[config.mk]
export PLATFORM = asap7
export DESIGN_NAME = bias_bank
export DESIGN_NICKNAME = d
export VERILOG_FILES = /design/src/rtl/bias_bank.sv
export SDC_FILE = /design/constraint.sdc
export NUM_CORES = 2
export LEC_CHECK = 0
export ABC_AREA = 1
export BUFFER_PORTS_ARGS = -buffer_cell BUFx4_ASAP7_75t_R
export CORE_MARGIN = 2
export CORE_UTILIZATION = 45
export CORNER = TC
export CTS_BUF_LIST = BUFx8_ASAP7_75t_R
export DETAILED_ROUTE_END_ITERATION = 6
export GPL_ROUTABILITY_DRIVEN = 0
export PLACE_DENSITY_LB_ADDON = 0.08
export RECOVER_POWER = 25
export SLEW_MARGIN = 30
export SYNTH_ARGS = -nofsm -noshare
export SYNTH_HDL_FRONTEND = slang
export SYNTH_SLANG_ARGS = --single-unit
[constraint.sdc]
# times in ps, capacitances in fF
create_clock -name clk -period 11160 [get_ports clk]
set_input_delay 2790 -clock clk [delete_from_list [all_inputs] [get_ports clk]]
set_output_delay 2790 -clock clk [all_outputs]
set_load 2 [all_outputs]
[src/rtl/bias_bank.sv]
// Multi-lane bias adder with a DEPTH-row bias bank and an auto-advancing row pointer.
// Three register stages (capture, add, output) share one advance enable, so the pipeline stalls as a unit.
module bias_bank #(
    parameter int DWIDTH = 16,
    parameter int LANES  = 4,
    parameter int DEPTH  = 16,
    parameter int AWIDTH = 4,
    parameter int SAT    = 1
) (
    input  logic                      clk,
    input  logic                      xrst,
    input  logic                      enable,
    input  logic                      breg_we,
    input  logic [AWIDTH-1:0]         breg_addr,
    input  logic [LANES*DWIDTH-1:0]   read_bias,
    input  logic [AWIDTH-1:0]         bias_last,
    input  logic                      start,
    input  logic                      in_valid,
    output logic                      in_ready,
    input  logic [LANES*DWIDTH-1:0]   pixel_in,
    output logic                      out_valid,
    input  logic                      out_ready,
    output logic [LANES*DWIDTH-1:0]   pixel_out,
    output logic [LANES-1:0]          ovf,
    output logic [AWIDTH-1:0]         row_ptr
);

    localparam int              W        = LANES * DWIDTH;
    localparam logic [AWIDTH:0] DEPTH_W  = (AWIDTH + 1)'(DEPTH);
    localparam logic [AWIDTH-1:0] LAST_ROW = AWIDTH'(DEPTH - 1);
    localparam logic [AWIDTH-1:0] ONE_A    = AWIDTH'(1);
    localparam logic [AWIDTH-1:0] ZERO_A   = {AWIDTH{1'b0}};
    localparam logic              SAT_EN   = (SAT != 32'sd0);

    // Returns {overflow, result}; result is clamped or wrapped depending on SAT_EN.
    function automatic logic [DWIDTH:0] lane_add(input logic [DWIDTH-1:0] a,
                                                 input logic [DWIDTH-1:0] b);
        logic [DWIDTH:0]   s;
        logic              o;
        logic [DWIDTH-1:0] r;
        s = {a[DWIDTH-1], a} + {b[DWIDTH-1], b};
        o = s[DWIDTH] ^ s[DWIDTH-1];
        if (o && SAT_EN) begin
            r = s[DWIDTH] ? {1'b1, {(DWIDTH-1){1'b0}}} : {1'b0, {(DWIDTH-1){1'b1}}};
        end else begin
            r = s[DWIDTH-1:0];
        end
        return {o, r};
    endfunction

    logic [W-1:0]        bank_r [DEPTH];
    logic                advance_s;
    logic                fire_s;
    logic [AWIDTH-1:0]   ptr_eff_s;
    logic [AWIDTH-1:0]   last_eff_s;
    logic [AWIDTH-1:0]   ptr_next_s;
    logic [AWIDTH-1:0]   row_ptr_r;
    logic                s1_valid_r;
    logic                s1_en_r;
    logic [W-1:0]        s1_pix_r;
    logic [W-1:0]        s1_bias_r;
    logic                s2_valid_r;
    logic [W-1:0]        s2_data_r;
    logic [LANES-1:0]    s2_ovf_r;
    logic                out_valid_r;
    logic [W-1:0]        pixel_out_r;
    logic [LANES-1:0]    ovf_r;
    logic [W-1:0]        sum_s;
    logic [LANES-1:0]    sum_ovf_s;
    logic [DWIDTH:0]     lane_s;

    assign advance_s = !out_valid_r | out_ready;
    assign fire_s    = in_valid & advance_s;
    assign in_ready  = advance_s;
    assign out_valid = out_valid_r;
    assign pixel_out = pixel_out_r;
    assign ovf       = ovf_r;
    assign row_ptr   = row_ptr_r;

    // Row pointer: start forces row 0 for this cycle's beat; only enabled beats advance it.
    always_comb begin
        ptr_eff_s  = row_ptr_r;
        last_eff_s = bias_last;
        ptr_next_s = row_ptr_r;
        if (start) begin
            ptr_eff_s = ZERO_A;
        end else begin
            ptr_eff_s = row_ptr_r;
        end
        if ({1'b0, bias_last} >= DEPTH_W) begin
            last_eff_s = LAST_ROW;
        end else begin
            last_eff_s = bias_last;
        end
        if (fire_s && enable) begin
            ptr_next_s = (ptr_eff_s == last_eff_s) ? ZERO_A : ptr_eff_s + ONE_A;
        end else if (start) begin
            ptr_next_s = ZERO_A;
        end else begin
            ptr_next_s = row_ptr_r;
        end
    end

    // Per-lane add of the captured pixel and bias; bypass beats pass through untouched.
    always_comb begin
        sum_s     = {W{1'b0}};
        sum_ovf_s = {LANES{1'b0}};
        lane_s    = {(DWIDTH+1){1'b0}};
        for (int i = 0; i < LANES; i++) begin
            if (s1_en_r) begin
                lane_s = lane_add(s1_pix_r[i*DWIDTH +: DWIDTH], s1_bias_r[i*DWIDTH +: DWIDTH]);
            end else begin
                lane_s = {1'b0, s1_pix_r[i*DWIDTH +: DWIDTH]};
            end
            sum_s[i*DWIDTH +: DWIDTH] = lane_s[DWIDTH-1:0];
            sum_ovf_s[i]              = lane_s[DWIDTH];
        end
    end

    // Bias bank write port; out-of-range addresses are dropped.
    always_ff @(posedge clk or posedge xrst) begin
        if (xrst) begin
            for (int r = 0; r < DEPTH; r++) begin
                bank_r[r] <= {W{1'b0}};
            end
        end else if (breg_we && ({1'b0, breg_addr} < DEPTH_W)) begin
            bank_r[breg_addr] <= read_bias;
        end
    end

    // Row pointer register.
    always_ff @(posedge clk or posedge xrst) begin
        if (xrst) begin
            row_ptr_r <= ZERO_A;
        end else begin
            row_ptr_r <= ptr_next_s;
        end
    end

    // Pipeline stages; everything moves together on advance so a stall freezes the outputs.
    always_ff @(posedge clk or posedge xrst) begin
        if (xrst) begin
            s1_valid_r  <= 1'b0;
            s1_en_r     <= 1'b0;
            s1_pix_r    <= {W{1'b0}};
            s1_bias_r   <= {W{1'b0}};
            s2_valid_r  <= 1'b0;
            s2_data_r   <= {W{1'b0}};
            s2_ovf_r    <= {LANES{1'b0}};
            out_valid_r <= 1'b0;
            pixel_out_r <= {W{1'b0}};
            ovf_r       <= {LANES{1'b0}};
        end else if (advance_s) begin
            s1_valid_r  <= fire_s;
            if (fire_s) begin
                s1_en_r   <= enable;
                s1_pix_r  <= pixel_in;
                // Non-blocking read sees the row as it was before any same-edge write.
                s1_bias_r <= bank_r[ptr_eff_s];
            end
            s2_valid_r  <= s1_valid_r;
            if (s1_valid_r) begin
                s2_data_r <= sum_s;
                s2_ovf_r  <= sum_ovf_s;
            end
            out_valid_r <= s2_valid_r;
            if (s2_valid_r) begin
                pixel_out_r <= s2_data_r;
                ovf_r       <= s2_ovf_r;
            end
        end
    end

endmodule

Word level (Yosys, flattened, before mapping)
Index checks and enable logic that the tools add are counted.
- add/subtract/negate cells: 5
- magnitude comparators: 3
- equal/unequal tests: 1
- muxes and demuxes: 21
- bitwise logic cells: 8
- reduce and logical (&&, ||, !) cells: 6
- operators by type and width (operator ; count):
    bitwise mux 1024 bit ; 1
    binary-select mux 64 bit (select 4 bit) ; 1
    demux 64 bit (select 4 bit) ; 1
    two-way mux 64 bit ; 3
    two-way mux 16 bit ; 8
    adder 16 x 16 -> 17 bit ; 4
    two-way mux 17 bit ; 4
    two-way mux 4 bit ; 3
    >= comparator 5 bit, second input constant ; 2
    inverter 4 -> 5 bit ; 2
    AND reduction 2 bit ; 3
    < comparator 5 x 1 -> 1 bit, second input constant ; 1
    adder 4 x 1 -> 4 bit, second input constant ; 1
    == test 4 bit ; 1
    bitwise XOR 1 bit ; 4
    logical AND 1 bit ; 2
    AND 1 bit ; 1
    zero test 1 bit ; 1
    OR 1 bit ; 1
- register bits after elaboration: 1296
- input bits: 143

Longest topological paths before layout
- depth in word-level cells: 6
- gate-level depth with buffers: 16
- mapped depth without buffers: 16

Worst setup path after synthesis
OpenSTA, ideal clock, no wires.
- path kind: input-to-output
- start: in out_ready
- end: out in_ready
- data arrival time: 2868.4 ps
- data required time: 8370.0 ps
- path slack: 5501.6 ps
- stages on the path: 3
- path buffers: 1
- cells stage by stage: NOR2x1 > INVx1 > BUFx2
- word-level cells in the longest chain between the ends: 1
- RTL lines (item ; line ; text):
    start: declaration ; 22 ; input logic out_ready,
    OR 1 bit ; 72 ; assign advance_s = !out_valid_r | out_ready;
    end: declaration ; 19 ; output logic in_ready,
Every way passes these cells.

Worst setup path in the final report
Ends and elaborated chain as after synthesis.

==> flow_summary.yaml <==
critical_path:
  timing.critical_path.to: "in_ready"
  cp_num_buf_inv: 4
  crit_path_max_incr_delay_ps: 50
  timing.critical_path.arrival_ps: 2960
  timing.critical_path.to_type: "output pin"
  critPathMostFrequentCell: "BUFx4"
  timing.rr.end: "s1_bias_r[21]"
  critical_path_origin: "out_ready"
  r2r_slack_ps: 10564
  critical_path.reg2reg.startpoint: "row_ptr[0]"
  critical_path_depth: 5
  critPathSlowestCell: "BUFx4"
  critPathTopFamily: "buffers and inverters"
  crit_path_max_fanout: 23
  worstRegToRegCells: 11
  path_class: "primary input to output pin"
  worstSetupStartpointType: "primary input"
  timing.critical_path.required_ps: 8370
  path_cells: "BUFx4, NOR2x1, INVx1, BUFx2, BUFx4"
clock_tree:
  cts_max_level: 4
  cts-root-to-sink-buffers: 3
  clock_latency_ps: 113
  post-cts-setup-buffer-count: 0
  cts_hold_buf: 0
  cts.clk_slew.worst_paths_ps: 15
  clock-root-buffer: "BUFx8"
  cts_tree: "done"
  numClockSinks: 1296
  cts-resized-gates: 0
  cts_inserted_buffers: 160
finish:
  filler_cell_count: 11300
  final_cell_mix: "2046 x AO21x1, 1312 x NOR2x1, 1296 x DFFASRHQNx1, 1296 x TIEHIx1, 361 x OA21x2"
  finalCoreUtilization_pct: 50.2
  synthToLayoutAreaGrowth_pct: 11.0
  design.final.nets: 8031
  antenna_cells: 0
  final_layout_size_suffix_gt1_share_pct: 13.8
  final_common_cell: "AO21x1"
floorplanning:
  io_pins: 217
  initial_utilization_pct: 45.2
  fp.dieArea_mm2: 0.00256
  die_x_um: 50.6
  core_area_mm2: 0.00216
  die-height_um: 50.6
  std_cell_rows: 172
route:
  detail_route.wl_per_cell_um: 2.82
  wl_m3_mm: 10.9
  detailed_routed_wire_length_on_m4_mm: 2.45
  m2_length_mm: 9.88
  final_antenna_net_count: 0
  drt_iter0_drc: 1581
  finalWirelength_mm: 23.7
  via_total_after_detailed_routing: 66100
  drt_first_pass_iters: 4
  drc: 0
  vias_per_cell: 7.85
run_status:
  status: "complete, but fails checks"
  violations: "capacitance limit, slew limit"
synthesis:
  ys_warn_count: 1
  post_synth_instance_area_um2: 978
  ys_seq_elements: 1296
  mean_cell_area_of_the_mapped_netlist_um2: 0.147
  seq_area_frac_synth_pct: 50.3
  yosys.cell_types.count: 35
  postSynth.asyncResetShare_pct: 100
  ys.flop_type: "DFFASRHQNx1"
  post_synth_inst_count: 6634
sta:
  fmax_mhz: 174
  max_slew.worst_pin.slew_ps: 516
  final_setup_violations: 0
  rsz0062_at_grt: "false"
  final.setup_skew_ps: 8.74
  worst_slew_margin_rel_pct: -61.3
  final_critical_path_share_of_the_clock_period_pct: 51.5
  hold_violations: 0
  maxSlewViolCount: 383
  finalSetupTns_ps: 0
  layout_min_cycle_time_ps: 5750
  post_layout_worst_setup_margin_ps: 5410
place:
  buffer_ports.inserted: 216
  place.detailed.hpwl_mm: 13.3
  pre_cts_slack_ps: 5429
global_route:
  grt_pass1_vias: 58500
  grt_first_pass_wirelength_mm: 35.3
  grt.total_usage_pct: 10.9
  grt_start_max_net_pins: 159
  grt_remaining_overflow: 0
hold_path:
  timing.hold.worst.class: "flop to flop"
power:
  power.density_cell_area_mw_per_mm2: 453
  leakagePower_nw: 697
  fin_total_pwr_uw: 491
  max-vdd-ir-drop_mv: 0.160
run:
  cap_viol_max_count: 1
-- power breakdown --
| part | switching, mW | leakage [nW] | total (mW) | internal, mW |
|---|---|---|---|---|
| registers | 0.0314 | 229 | 0.207 | 0.175 |
| logic | 0.0858 | 419 | 0.173 | 0.0872 |
| clock network | 0.0499 | 50.1 | 0.111 | 0.0611 |
| total | 0.167 | 697 | 0.491 | 0.323 |
-- layer usage --
metal | vias to the layer above | share of wire (%) | track usage, %
M1 | 23600 | - | -
M3 | 3616 | 46 | 20.6
M2 | 38600 | 42 | 28.2
M5 | 2 | 2.3 | 1.97
M7 | - | 0 | 0
M6 | 0 | 0 | 0
M4 | 350 | 10 | 3.02
-- cell families (layout without fill, tap and decap cells) --
kind of cell,Yosys count,count (layout),share of synthesized area (%)
AO/OA/AOI/OAI,2870,2870,28.1
AND/OR/NAND/NOR,1615,1615,14.5
flip-flops,1296,1296,50.3
buffers and inverters,763,832,5.64
XOR/XNOR,78,78,1.28
adder cells (fa/ha/maj),11,11,0.207
other,1,1296,0.00447
-- through the flow --
step	hold WS, ps	cell area (um2)	cells
6_report	58.9	1090	8429
2_1_floorplan	56.4	1030	7929
3_3_place_gp	58.9	1030	8098
3_5_place_dp	59.2	1030	8102
4_1_cts	58.9	1070	8382
5_1_grt	60.6	1090	8429
-- worst min path at each step --
stage	startpoint	to	cells past startpoint	slack (ps)
detailed placement	s2_data_r[16]	s2_data_r[16]	1	59
floorplan	s1_bias_r[17]	s1_bias_r[17]	1	56
CTS	s2_data_r[16]	s2_data_r[16]	1	59
global route	s2_data_r[0]	s2_data_r[0]	1	61
finish	s2_data_r[32]	s2_data_r[32]	1	59
global placement	s2_data_r[16]	s2_data_r[16]	1	59
-- sequential cells by signal, summed over array words and instances (netlist names), 4 cells and up --
signal,count
s2_data_r,64
s1_pix_r,64
row_ptr,4
s2_ovf_r,4
pixel_out,64
bank_r,1024
s1_bias_r,64
ovf,4
-- final cells by class --
type                    count  area (um2)  area share (%)
tie cells                1296        56.7            5.22
clock buffers             198        34.6            3.19
flip-flops and latches   1296         491            45.3
clock inverters            82        4.01           0.369
inverters                 196        8.95           0.825
well taps                 431        12.6            1.16
repair buffers            356        46.0            4.24
multi-input cells        4574         431            39.7
-- Yosys cell counts (79+ instances only) --
cell type	number	area, um2
BUFx2	396	28.9
NAND2x1	184	16.1
NOR2x1	1312	115
BUFx3	121	10.6
INVx1	193	8.44
AO22x1	132	17.3
OA21x2	361	36.8
AOI22x1	79	11.5
AO21x1	2046	179
AOI21x1	143	16.7
DFFASRHQNx1	1296	491
OAI21x1	79	9.21
(Power assumes the default switching activity.)
